--- src/rtl/aw_fetch_sequencer.sv ---
// Instruction-fetch sequencer for the Another World VM: walks bytecode memory, sizes each
// opcode's operand field and hands one assembled instruction at a time to the execute stage.
module aw_fetch_sequencer #(
  parameter int              AW       = 8,
  parameter logic [AW-1:0]   RESET_PC = '0
) (
  input  logic          i_clk,
  input  logic          i_reset,
  output logic          o_mem_rd,
  output logic [AW-1:0] o_mem_addr,
  input  logic [7:0]    i_mem_data,
  input  logic          i_redir_valid,
  input  logic [AW-1:0] i_redir_pc,
  output logic          o_ins_valid,
  input  logic          i_ins_ready,
  output logic [7:0]    o_ins_opcode,
  output logic [47:0]   o_ins_operands,
  output logic [2:0]    o_ins_len,
  output logic [AW-1:0] o_ins_pc,
  output logic          o_ins_illegal,
  output logic          o_busy
);

  typedef enum logic [2:0] {
    S_OPREQ,
    S_OPCAP,
    S_ARGREQ,
    S_ARGCAP,
    S_ISSUE
  } state_t;

  state_t        r_state;
  logic [AW-1:0] r_pc;
  logic [2:0]    r_cnt;
  logic [2:0]    r_need;
  logic [7:0]    r_opcode;
  logic [47:0]   r_operands;
  logic          r_illegal;
  logic          r_mem_rd;
  logic [AW-1:0] r_mem_addr;
  logic          r_ins_valid;
  logic          r_busy;

  logic [2:0]    w_opNeed;
  logic          w_opIllegal;
  logic [2:0]    w_cntNext;
  logic [2:0]    w_needNow;
  logic [47:0]   w_slotByte;
  logic [AW-1:0] w_firstArgAddr;
  logic [AW-1:0] w_nextArgAddr;
  logic [AW-1:0] w_nextPc;

  // Operand length from the opcode alone; 0x0A is provisional until its sub-op byte arrives.
  function automatic logic [2:0] fOpNeed(input logic [7:0] op);
    logic [3:0] sum;
    logic [2:0] n;
    sum = 4'd2 + ((op[5:4] == 2'b00) ? 4'd2 : 4'd1)
               + ((op[3:2] == 2'b00) ? 4'd2 : 4'd1)
               + ((op[1:0] == 2'b01 || op[1:0] == 2'b10) ? 4'd1 : 4'd0);
    n = 3'd0;
    if (op[7]) begin
      n = 3'd3;
    end else if (op[6]) begin
      n = (sum > 4'd6) ? 3'd6 : sum[2:0];
    end else begin
      case (op[5:0])
        6'h00, 6'h03, 6'h08, 6'h09, 6'h0C, 6'h14, 6'h15, 6'h16, 6'h17: n = 3'd3;
        6'h01, 6'h02, 6'h04, 6'h07, 6'h0B, 6'h0E, 6'h0F, 6'h13, 6'h19: n = 3'd2;
        6'h0D, 6'h10:                                                  n = 3'd1;
        6'h0A, 6'h12, 6'h18, 6'h1A:                                    n = 3'd5;
        default:                                                       n = 3'd0;
      endcase
    end
    return n;
  endfunction

  function automatic logic [2:0] fSubNeed(input logic [7:0] sub);
    return sub[7] ? 3'd5 : (sub[6] ? 3'd6 : 3'd5);
  endfunction

  assign w_opNeed       = fOpNeed(i_mem_data);
  assign w_opIllegal    = (i_mem_data[7:6] == 2'b00) && (i_mem_data[5:0] > 6'h1A);
  assign w_cntNext      = r_cnt + 3'd1;
  assign w_needNow      = (r_opcode == 8'h0A && r_cnt == 3'd0) ? fSubNeed(i_mem_data) : r_need;
  assign w_slotByte     = {i_mem_data, 40'h0} >> {r_cnt, 3'b000};
  assign w_firstArgAddr = r_pc + AW'(1);
  assign w_nextArgAddr  = r_pc + AW'(1) + AW'(w_cntNext);
  assign w_nextPc       = r_pc + AW'(1) + AW'(r_need);

  // The read strobe for the reset PC is already armed in reset so the first fetch
  // goes out on the very first released edge; it is masked while reset is held.
  always_ff @(posedge i_clk) begin
    if (!i_reset) begin
      r_state     <= S_OPREQ;
      r_pc        <= RESET_PC;
      r_cnt       <= 3'd0;
      r_need      <= 3'd0;
      r_opcode    <= 8'h00;
      r_operands  <= 48'h0;
      r_illegal   <= 1'b0;
      r_mem_rd    <= 1'b1;
      r_mem_addr  <= RESET_PC;
      r_ins_valid <= 1'b0;
      r_busy      <= 1'b1;
    end else if (i_redir_valid) begin
      r_state     <= S_OPREQ;
      r_pc        <= i_redir_pc;
      r_cnt       <= 3'd0;
      r_need      <= 3'd0;
      r_opcode    <= 8'h00;
      r_operands  <= 48'h0;
      r_illegal   <= 1'b0;
      r_mem_rd    <= 1'b1;
      r_mem_addr  <= i_redir_pc;
      r_ins_valid <= 1'b0;
      r_busy      <= 1'b1;
    end else begin
      case (r_state)
        S_OPREQ: begin
          r_state  <= S_OPCAP;
          r_mem_rd <= 1'b0;
        end
        S_OPCAP: begin
          r_opcode  <= i_mem_data;
          r_need    <= w_opNeed;
          r_illegal <= w_opIllegal;
          if (w_opNeed == 3'd0) begin
            r_state     <= S_ISSUE;
            r_ins_valid <= 1'b1;
            r_busy      <= 1'b0;
          end else begin
            r_state    <= S_ARGREQ;
            r_mem_rd   <= 1'b1;
            r_mem_addr <= w_firstArgAddr;
          end
        end
        S_ARGREQ: begin
          r_state  <= S_ARGCAP;
          r_mem_rd <= 1'b0;
        end
        S_ARGCAP: begin
          r_operands <= r_operands | w_slotByte;
          r_cnt      <= w_cntNext;
          r_need     <= w_needNow;
          if (w_cntNext == w_needNow) begin
            r_state     <= S_ISSUE;
            r_ins_valid <= 1'b1;
            r_busy      <= 1'b0;
          end else begin
            r_state    <= S_ARGREQ;
            r_mem_rd   <= 1'b1;
            r_mem_addr <= w_nextArgAddr;
          end
        end
        S_ISSUE: begin
          if (i_ins_ready) begin
            r_state     <= S_OPREQ;
            r_pc        <= w_nextPc;
            r_cnt       <= 3'd0;
            r_operands  <= 48'h0;
            r_ins_valid <= 1'b0;
            r_busy      <= 1'b1;
            r_mem_rd    <= 1'b1;
            r_mem_addr  <= w_nextPc;
          end
        end
        default: begin
          r_state <= S_OPREQ;
        end
      endcase
    end
  end

  assign o_mem_rd       = r_mem_rd & i_reset;
  assign o_busy         = r_busy & i_reset;
  assign o_mem_addr     = r_mem_addr;
  assign o_ins_valid    = r_ins_valid;
  assign o_ins_opcode   = r_opcode;
  assign o_ins_operands = r_operands;
  assign o_ins_len      = r_need;
  assign o_ins_pc       = r_pc;
  assign o_ins_illegal  = r_illegal;

endmodule

--- config.mk ---
export PLATFORM = asap7
export DESIGN_NAME = aw_fetch_sequencer
export DESIGN_NICKNAME = d
export VERILOG_FILES = /design/src/rtl/aw_fetch_sequencer.sv
export SDC_FILE = /design/constraint.sdc
export NUM_CORES = 1
export LEC_CHECK = 0
export BUFFER_PORTS_ARGS = -buffer_cell BUFx2_ASAP7_75t_R
export CAP_MARGIN = 15
export CORE_MARGIN = 1.2
export CORE_UTILIZATION = 55
export CORNER = TC
export DETAILED_ROUTE_END_ITERATION = 10
export GPL_ROUTABILITY_DRIVEN = 0
export MAX_ROUTING_LAYER = M5
export PLACE_DENSITY = 0.92
export SYNTH_ARGS = -nofsm -noshare
export SYNTH_HDL_FRONTEND = slang
export SYNTH_SLANG_ARGS = --single-unit
export TNS_END_PERCENT = 50
--- constraint.sdc ---
# times in ps, capacitances in fF
create_clock -name i_clk -period 740 [get_ports i_clk]
set_clock_uncertainty 5 [all_clocks]
set_input_delay 111 -clock i_clk [delete_from_list [all_inputs] [get_ports i_clk]]
set_output_delay 111 -clock i_clk [all_outputs]
set_load 1 [all_outputs]
Word level (Yosys, flattened, before mapping)
Memories as Yosys holds them, arrays and structs flattened.
Cells that the tools add are included.
{ "totals": {"regBits": 85, "rom_bits": 96, "in_bits": 20, "output_inout_bits": 79, "wordCells": 101, "memories": 1} }
{ "op_classes": {"add_sub_neg": 7, "order_cmp": 2, "eq_ne": 16, "shift": 1, "muxes": 36, "bitwise_logic": 4, "reduce_logical": 23} }
{ "mem_list": {"columns": ["name", "words", "word_bits", "read_ports", "rd_clocked_by_memory_dff", "wr", "line", "source"], "rows": [
  ["(name not given)", 32, 3, 1, 0, 0, "66", "case (op[5:0])"]
]} }
{ "ops": {"columns": ["operator", "count"], "rows": [
  ["$pmux W48 S2", 1],
  ["$mux W48", 1],
  ["$mux W8", 6],
  ["$or A48 B48 Y48", 1],
  ["$shr A48 B6 Y48", 1],
  ["$mux W3", 8],
  ["$pmux W8 S3", 1],
  ["$add A8 B3 Y8", 2],
  ["$pmux W3 S5", 1],
  ["$pmux W3 S2", 2],
  ["$reduce_and A4 Y1", 3],
  ["$ne A2 B2 Y1 const B", 5],
  ["$logic_not A3 Y1", 3],
  ["$mux W1", 9],
  ["$ne A3 B3 Y1 const B", 3],
  ["$add A8 B1 Y8 const B", 1],
  ["$eq A8 B4 Y1 const B", 1],
  ["$mux W2", 4],
  ["$reduce_bool A2 Y1", 4],
  ["$reduce_bool A4 Y1", 2],
  ["$eq A3 B2 Y1 const B", 2],
  ["$gt A6 B5 Y1 const B", 1],
  ["$logic_not A2 Y1", 3],
  ["$pmux W1 S3", 2],
  ["18 further kinds", 22]
]} }

Logic depth before layout (Yosys ltp)
Gate-level depths: netlist of run 1.
{ "depth": {"ltp_word": 13, "ltp_mapped": 13, "ltp_nobuf": 12} }

Least setup slack after synthesis of run 1
No wires, ideal clock.
{ "synth_timing": {"path_kind": "reg2reg", "startpoint": "reg r_pc[0], in the netlist o_ins_pc[0]", "endpoint": "reg r_mem_addr[6], in the netlist o_mem_addr[6]", "setup_ps": 20.1, "t_arrival_ps": 383.7, "required_ps": 714.9, "path_slack_ps": 331.2, "path_stages_with_launch": 14, "n_path_buf": 1, "period_less_slack_ps": 408.8, "cell_sequence": "DFFHQNx1 > BUFx2 > XOR2x2 > INVx1 > FAx1 > INVx1 > FAx1 > INVx1 > MAJx2 > OR3x1 > AOI221x1 > AO22x1 > AO21x1 > OA211x2"} }
{ "synth_via": {"elab_chain_len": 5, "elab_cells_between_ends": 8, "cone_classes": "3 x add/sub; 5 x mux"} }
{ "synth_rtl": {"columns": ["item", "line", "source"], "rows": [
  ["start: declaration", "33", "logic [AW-1:0] r_pc;"],
  ["start signal: assignment", "107", "r_pc <= i_redir_pc;"],
  ["start signal: assignment", "158", "r_pc <= w_nextPc;"],
  ["$add A8 B1 Y8 *", "86, 87, 88", null],
  ["$add A8 B3 Y8, on equally long branches", "88, 87", null],
  ["$mux W8, on equally long branches", "156, 145", null],
  ["$pmux W8 S3 *", "118", "case (r_state)"],
  ["$mux W8 *", "105", "end else if (i_redir_valid) begin"],
  ["end signal: assignment", "114", "r_mem_addr <= i_redir_pc;"],
  ["end signal: assignment", "152", "r_mem_addr <= w_nextArgAddr;"],
  ["end signal: assignment", "164", "r_mem_addr <= w_nextPc;"],
  ["end: declaration", "40", "logic [AW-1:0] r_mem_addr;"]
]} }
Every way passes the cells marked *; elsewhere a longest branch is shown, timed or not. The select of a mux whose other input is x is not followed.
A chain may end at the register's enable or synchronous reset.

Worst setup path after layout of run 1
Same ends and word-level chain as after synthesis.

==> results of run 1 <==
-- cell type report --
cell class,instances,area share (%)
well taps,80,3.052
inverters,102,5.837
repair buffers,99,9.462
multi-input cells,341,46.20
clock inverters,6,1.660
flip-flops and latches,85,32.43
clock buffers,10,1.354
-- cells in the final DEF, fill, tap and decap left out, drive strengths merged, types with 17 or more instances in the layout --
cell type / n
BUF: 109
INV: 105
DFFHQN: 85
AO21: 75
AND2: 64
NAND2: 29
OA211: 22
OA21: 20
AND3: 17
NOR2: 17
-- per-layer routing --
| layer | part of all wire, % | wire length (um) | vias up |
|---|---|---|---|
| M1 | - | - | 1973 |
| M2 | 36 | 507 | 2600 |
| M3 | 49 | 681 | 341 |
| M4 | 12 | 169 | 65 |
| M5 | 3.0 | 42 | 0 |
| M6 | 0 | 0 | 0 |
| M7 | 0 | 0 | - |
-- kinds of logic after synthesis --
group,Yosys count
flip-flops,85
AO/OA/AOI/OAI,145
buffers and inverters,134
XOR/XNOR,17
adder cells (fa/ha/maj),7
AND/OR/NAND/NOR,172
-- stage by stage --
step | total power, mW | std cells | cell area, um2
2_1_floorplan | 0.1785 | 560 | 67.39
3_3_place_gp | 0.1844 | 707 | 74.12
3_5_place_dp | 0.1850 | 707 | 74.12
4_1_cts | 0.2636 | 723 | 76.43
5_1_grt | 0.2695 | 723 | 76.43
6_report | 0.2631 | 723 | 76.43
-- critical path, stage by stage (launching register included) --
cell	delay (ps)
DFFHQNx1	86
XOR2x2	53
INVx1	16
FAx1	26
INVx1	19
FAx1	30
INVx1	31
MAJx2	41
OR3x1	35
AOI221x1	19
AO22x1	30
AO21x1	18
OA211x2	27
-- registers in the layout, indices dropped and copies added, names as in the netlist --
register	cells
r_mem_rd	1
o_ins_operands	48
o_ins_pc	8
r_state	3
r_busy	1
o_ins_len	3
r_cnt	3
o_ins_opcode	8
o_mem_addr	8
o_ins_valid	1
o_ins_illegal	1
-- power groups by stage --
| stage | Combinational, mW | Clock, mW | Sequential, mW |
|---|---|---|---|
| 6_report | 0.0377 | 0.0840 | 0.141 |
| 5_1_grt | 0.0396 | 0.0882 | 0.142 |
| 3_5_place_dp | 0.0376 | 0 | 0.147 |
| 3_3_place_gp | 0.0371 | 0 | 0.147 |
| 4_1_cts | 0.0378 | 0.0843 | 0.141 |
| 2_1_floorplan | 0.0320 | 0 | 0.147 |
-- final timing paths --
check | startpoint | endpoint | slack, ps | cells past startpoint
max | o_ins_pc[0] | o_mem_addr[6] | 291 | 12
min | r_busy | r_busy | 50 | 1
max reg2reg | o_ins_pc[0] | o_mem_addr[6] | 291 | 12
min reg2reg | r_busy | r_busy | 50 | 1
==> out/summary.md, run 1 <==
* 73.75 nW — cell leakage power
* 789 ps — Data required, critical path
* DFFHQNx1 (37%), AO21x1 (9.6%), AND2x2 (8.3%) — Area contributors post-synth
* 3.915% — M4 usage in global routing
* 1.796% — area share of fa/ha/maj cells after synthesis
* 0 — setup repair bufs after CTS
* 36.78% — share of the synthesized area in the top cell type
* 13.47 um — chip height
* 0 — grt ovf
* 562 — number of filler instances in the final layout
* 230.7 ps — minimum setup slack after placement
* 56.64% — effective utilization at floorplan
* 99 — Ports
* 35.31 um2 — area taken by multi-input logic gates
* 6.887 — number of vias per cell after detailed routing
* 67 ps — clock network latency to the later pin of the worst-skew pair
* built — clock tree from TritonCTS
* 2229 MHz — upper clock frequency limit
* 0.1203 um2 — mean instance size in the synthesized netlist
* INVx1 (102), DFFHQNx1 (85), AO21x1 (74) — commonest cells in the synthesized netlist
* 9 — cts bufs inserted
* 31.9% — power share of the clock group
* 13.41% — P&R area growth vs syn
* 0 — Ant. Diodes
* 44.98% — relative max-transition margin
* 53.8% — sequential group share of total power
* 64.24% — share of the core filled with cells
* 13.47 um — x dimension of the die
* 448.6 ps — fin crit period
* 498 ps — arrival time worst endpoint
* 2.123 mV — worst supply voltage drop on vdd
* 0.1856 mW — internal cell power
* DFFHQNx1 — cell taking the most area after synthesis
* 22.72% — synthesized-area fraction occupied by ao, oa, aoi and oai cells
* 1.401 mm — wire length after detailed routing
* 60.62% — portion of the clock cycle consumed by the worst path in the final layout
* register — crit end category
* 23.82% — simple-gate portion of the synthesized area
* 19.41% — M3 track demand over resource
* 3 — CTS H-tree lvls
* completed — outcome
* 1.938 um — Routed wire per std cell
* 98 — # port buffers
* 0 — max-capacitance violation count
* 0 — final hold violation count
* 40 — count of standard-cell rows
* 29.42% — switching share of total power
* 30 ps — Reg clk slew, reported paths
* 4872 — via count of the first global-routing pass
* 29 — pin count of the biggest net entering global routing
* simple AND/OR/NAND/NOR gates — combinational family with the most area after synthesis
* 0 — cells resized by post-CTS repair
* 0 — Post-route DRC
* 2 — CTS max path bufs
* 0 — number of slew-limit violations in the final report
* 291.4 ps — Final WS setup
* 1 — count of yosys warnings during synthesis
* 0 — count of final setup violators
* 20.39% — M2 demand-to-capacity share in global routing
* DFFHQNx1 — flip-flop cell with the highest count after synthesis
* 0 ps — Fin Setup TNS
* 67.39 um2 — netlist area before placement
* 0.07740 mW — switching pwr
* 0 — CTS hold repair buffers
* 9 — Critical Path Fanout Max
* 85 — Clock Sink Count
* register — Setup crit start kind
* M2 — most congested layer reported by global routing
* 0 — Antenna Nets Post-Route
* 584 — nets in the synthesized netlist
* false — unrepaired setup endpoints after global routing
* INVx1 — most frequent cell after synthesis
* BUFx4 — CTS root buffer
* 12.32% — GRT Total Usage
* 181.4 um2 — die footprint
* 1.053 mm — HPWL Detailed
* 3442 nW/um2 — PwrDens
* 4 — detailed-router iteration count before antenna repair
* 40.75% — share of final-layout standard cells stronger than drive strength 1
* 4979 — via total after detailed routing
* 2.245 mm — first-pass GRT wire length
* 662 — number of nets at the end of the flow
* 110 — violation count after the first detailed-routing iteration
* reg2reg — type of the tightest min-delay check
* 4.068% — post-synthesis xor/xnor area fraction
* 36.78% — post-synthesis sequential area ratio
* 24.79 um2 — flip-flop and latch area
* 176.1 ps — actual transition at the worst max-transition pin
* 14.3% — combinational fraction of design power
* 0% — Synth async-reset ratio
* 44 — distinct cell type count of the synthesized netlist
* reg2reg — class of the most critical setup path
* 119.0 um2 — Core Area
* 560 — synthesized instance count
* 50.08 ps — Min Hold Slack
* 85 — Seq cells post-synth
Power figures use the tool's default switching activity.
==> run 2, diff against run 1 <==
- ABC_AREA: unset -> 1
- PLACE_DENSITY: 0.92 -> 0.91
- clock period: 740 -> 445 ps (I/O delays scaled with it)
==> run 2 against run 1 <==
- die area up 8.9%
- register-to-register slack worse by 260 ps
- critical endpoint is now o_mem_addr[7]
- sequential share of layout area is 3.5 points lower
- cell count up 13%
- clock power rose by 88%
- hold slack worse by 24 ps
- critical path type unchanged
- global-route usage rose by 1.0 points
- count of clock-buffer cells in the layout up 2
- combinational power up 110%
- power up 80%
- synthesized cell count grew 13%
==> out/summary.md, run 2 <==
* 14.06 um — x dimension of the die, +4.4%
* 630 — synthesized instance count, +13%
* 1.608 mm — wire length after detailed routing, +15%
* 57.77% — relative max-transition margin, +13 points
* 0 — grt ovf, unchanged
* 78.97 nW — cell leakage power, +7.1%
* 753 — number of nets at the end of the flow, +14%
* 31.43 ps — Final WS setup, -260.0 ps
* 0% — Synth async-reset ratio, unchanged
* 2.730 mV — worst supply voltage drop on vdd, +29%
* 17 — Reg2Reg Depth, +5
* 25 — pin count of the biggest net entering global routing, -14%
* false — unrepaired setup endpoints after global routing
* o_ins_opcode[3] — hold-critical path endpoint
* 0 — Post-route DRC, unchanged
* i_mem_data[3] — Hold Crit Start
* 14.06 um — chip height, +4.4%
* DFFHQNx1 — flip-flop cell with the highest count after synthesis
* INVx1 (113), DFFHQNx1 (85), AOI21x1 (50), OA21x2 (50), NOR2x1 (47) — commonest cells in the synthesized netlist
* 1.966 um — Routed wire per std cell, +1.4%
* 21.22% — M3 track demand over resource, +1.8 points
* 99 — Ports, unchanged
* 74.74 um2 — netlist area before placement, +11%
* 3 — CTS H-tree lvls, unchanged
* 24.79 um2 — flip-flop and latch area, unchanged
* 67 ps — clock network latency to the later pin of the worst-skew pair, about the same
* 494 ps — Data required, critical path, -295 ps
* 85 — Seq cells post-synth, unchanged
* 0 — CTS hold repair buffers, unchanged
* 6.919 — number of vias per cell after detailed routing, +0.48%
* 463 ps — arrival time worst endpoint, -35 ps
* register — Setup crit start kind
* 802 — Cell Count Post-Placement, +13%
* 612 — number of filler instances in the final layout, +8.9%
* 2.602 mm — first-pass GRT wire length, +16%
* 1.247 mm — HPWL Detailed, +18%
* 413.6 ps — fin crit period, -35.05 ps
* DFFHQNx1 — cell taking the most area after synthesis
* 3.043% — M4 usage in global routing, -0.87 points
* in2reg — type of the tightest min-delay check
* register — crit end category
* INVx1 — most common library cell in the layout ignoring fill and taps
* 31 ps — minimum setup slack among reg-to-reg paths, -260 ps
* 654 — nets in the synthesized netlist, +12%
* built — clock tree from TritonCTS
* 0 — max-capacitance violation count, unchanged
* reg2reg — class of the most critical setup path
* 33.11% — share of final-layout standard cells stronger than drive strength 1, -7.6 points
* r_cnt[1] — worst flop-to-flop path startpoint
* 35 — distinct cell type count of the synthesized netlist, -20%
* 802 um — M3 Routed Length, +18%
* 0 — Antenna Nets Post-Route, unchanged
* 0 — count of final setup violators, unchanged
* 29 ps — Reg clk slew, reported paths, about the same
* 3 — detailed-router iteration count before antenna repair, -1
* 13.31% — GRT Total Usage, +1.0 points
* DFFHQNx1 (33%), AOI21x1 (7.8%), OA21x2 (6.8%) — Area contributors post-synth
* 2 — CTS max path bufs, unchanged
* 145 — violation count after the first detailed-routing iteration, +32%
* 158 um — total length of routed M4 wires, -6.5%
* BUFx4 — CTS root buffer
* 0 — setup repair bufs after CTS, unchanged
* 9 — cts bufs inserted, unchanged
* 818 — final std cells w/o fill, +13%
* 27.53% — simple-gate portion of the synthesized area, +3.7 points
* 135.1 ps — actual transition at the worst max-transition pin, -40.93 ps
* 14.79% — P&R area growth vs syn
* 5518 nW/um2 — PwrDens, +60%
* 34.13 ps — minimum setup slack after placement, -196.5 ps
* 587 um — M2 layer wirelength in the final routing, +16%
* 0 — cells resized by post-CTS repair, unchanged
* 197.6 um2 — die footprint, +8.9%
* INVx1 — most frequent cell after synthesis
* 22.46% — M2 demand-to-capacity share in global routing, +2.1 points
* 92.94% — portion of the clock cycle consumed by the worst path in the final layout, +32 points
* 0 — final hold violation count, unchanged
* 2 — number of stages on the worst hold path, +1
* 33.16% — post-synthesis sequential area ratio, -3.6 points
* 42.50 um2 — area taken by multi-input logic gates, +20%
* INVx1 (113), BUFx2 (99), DFFHQNx1 (85) — most frequent cells in the layout
* 2418 MHz — upper clock frequency limit, +8.5%
* 3.453% — post-synthesis xor/xnor area fraction, -0.61 points
* 42 — count of standard-cell rows, +5.0%
* 0 — Ant. Diodes, unchanged
* 131.7 um2 — Core Area, +11%
* o_mem_addr[7] — capturing point of the worst reg2reg path
* 5406 — via count of the first global-routing pass, +11%
* 24.62% — synthesized-area fraction occupied by ao, oa, aoi and oai cells, +1.9 points
* M2 — most congested layer reported by global routing
* 0 — number of slew-limit violations in the final report, unchanged
* 33.16% — share of the synthesized area in the top cell type, -3.6 points
* 5 — Critical Path Fanout Max, -4
* 0 ps — Fin Setup TNS, unchanged
* simple AND/OR/NAND/NOR gates — combinational family with the most area after synthesis
* 56.77% — effective utilization at floorplan, +0.12 points
* 48 — max FFs per register, unchanged
* 0.1186 um2 — mean instance size in the synthesized netlist, -1.4%
* completed — outcome
* 1.268% — area share of fa/ha/maj cells after synthesis, -0.53 points
* 5660 — via total after detailed routing, +14%
* 85 — Clock Sink Count, unchanged
* 98 — # port buffers, unchanged
* 1 — count of yosys warnings during synthesis, unchanged
run 2: cell families after synthesis:
| logic type | count (synthesis) |
|---|---|
| AO/OA/AOI/OAI | 171 |
| adder cells (fa/ha/maj) | 5 |
| XOR/XNOR | 16 |
| buffers and inverters | 147 |
| AND/OR/NAND/NOR | 206 |
| flip-flops | 85 |
run 2: routing by layer:
metal	up-vias	share of wire, %
M1	2211	-
M2	3011	37
M3	365	50
M4	73	9.8
M5	0	3.7
M6	0	0
M7	-	0
run 2: worst max-delay path by stage:
stage | depth (start not counted) | startpoint | endpoint
floorplan | 18 | r_cnt[1] | o_mem_addr[7]
global placement | 17 | r_cnt[1] | o_mem_addr[7]
detailed placement | 17 | r_cnt[1] | o_mem_addr[7]
CTS | 17 | r_cnt[1] | o_mem_addr[7]
global route | 18 | r_cnt[1] | o_mem_addr[7]
finish | 17 | r_cnt[1] | o_mem_addr[7]
run 2: power breakdown:
| part | switching, mW | internal (mW) | leakage (nW) |
|---|---|---|---|
| Combinational | 0.0491 | 0.0318 | 57.7 |
| Sequential | 0.00456 | 0.230 | 18.7 |
| Clock | 0.0864 | 0.0711 | 2.55 |
| Total | 0.140 | 0.333 | 79.0 |
run 2: layout make-up:
type,count,share of cell area [%]
clock buffers,12,1.801
multi-input cells,398,49.54
well taps,84,2.855
inverters,125,6.611
clock inverters,4,0.7478
repair buffers,110,9.551
flip-flops and latches,85,28.89
run 2: stage by stage:
stage / power, mW / utilization (%) / hold slack (ps) / instance area [um2]
2_1_floorplan: 0.3094 / - / 46.93 / 74.74
3_3_place_gp: 0.3241 / 63.50 / 48.28 / 83.60
3_5_place_dp: 0.3254 / 63.50 / 48.66 / 83.60
4_1_cts: 0.4739 / 65.16 / 24.49 / 85.79
5_1_grt: 0.4845 / 65.16 / 23.27 / 85.79
6_report: 0.4734 / 65.16 / 26.37 / 85.79
run 2: worst max-delay path: stages (launching register included):
cell      delay (ps)
DFFHQNx1          79
INVx1             25
NOR2x1            22
NOR2x2            20
INVx2             19
FAx1              26
INVx1             23
FAx1              26
INVx1             14
NAND2x1           17
INVx1             16
NAND3x1           24
NAND2x1           13
NAND2x1           15
OAI21x1           11
NAND2x1           17
NOR2x1            13
NOR2x1            15
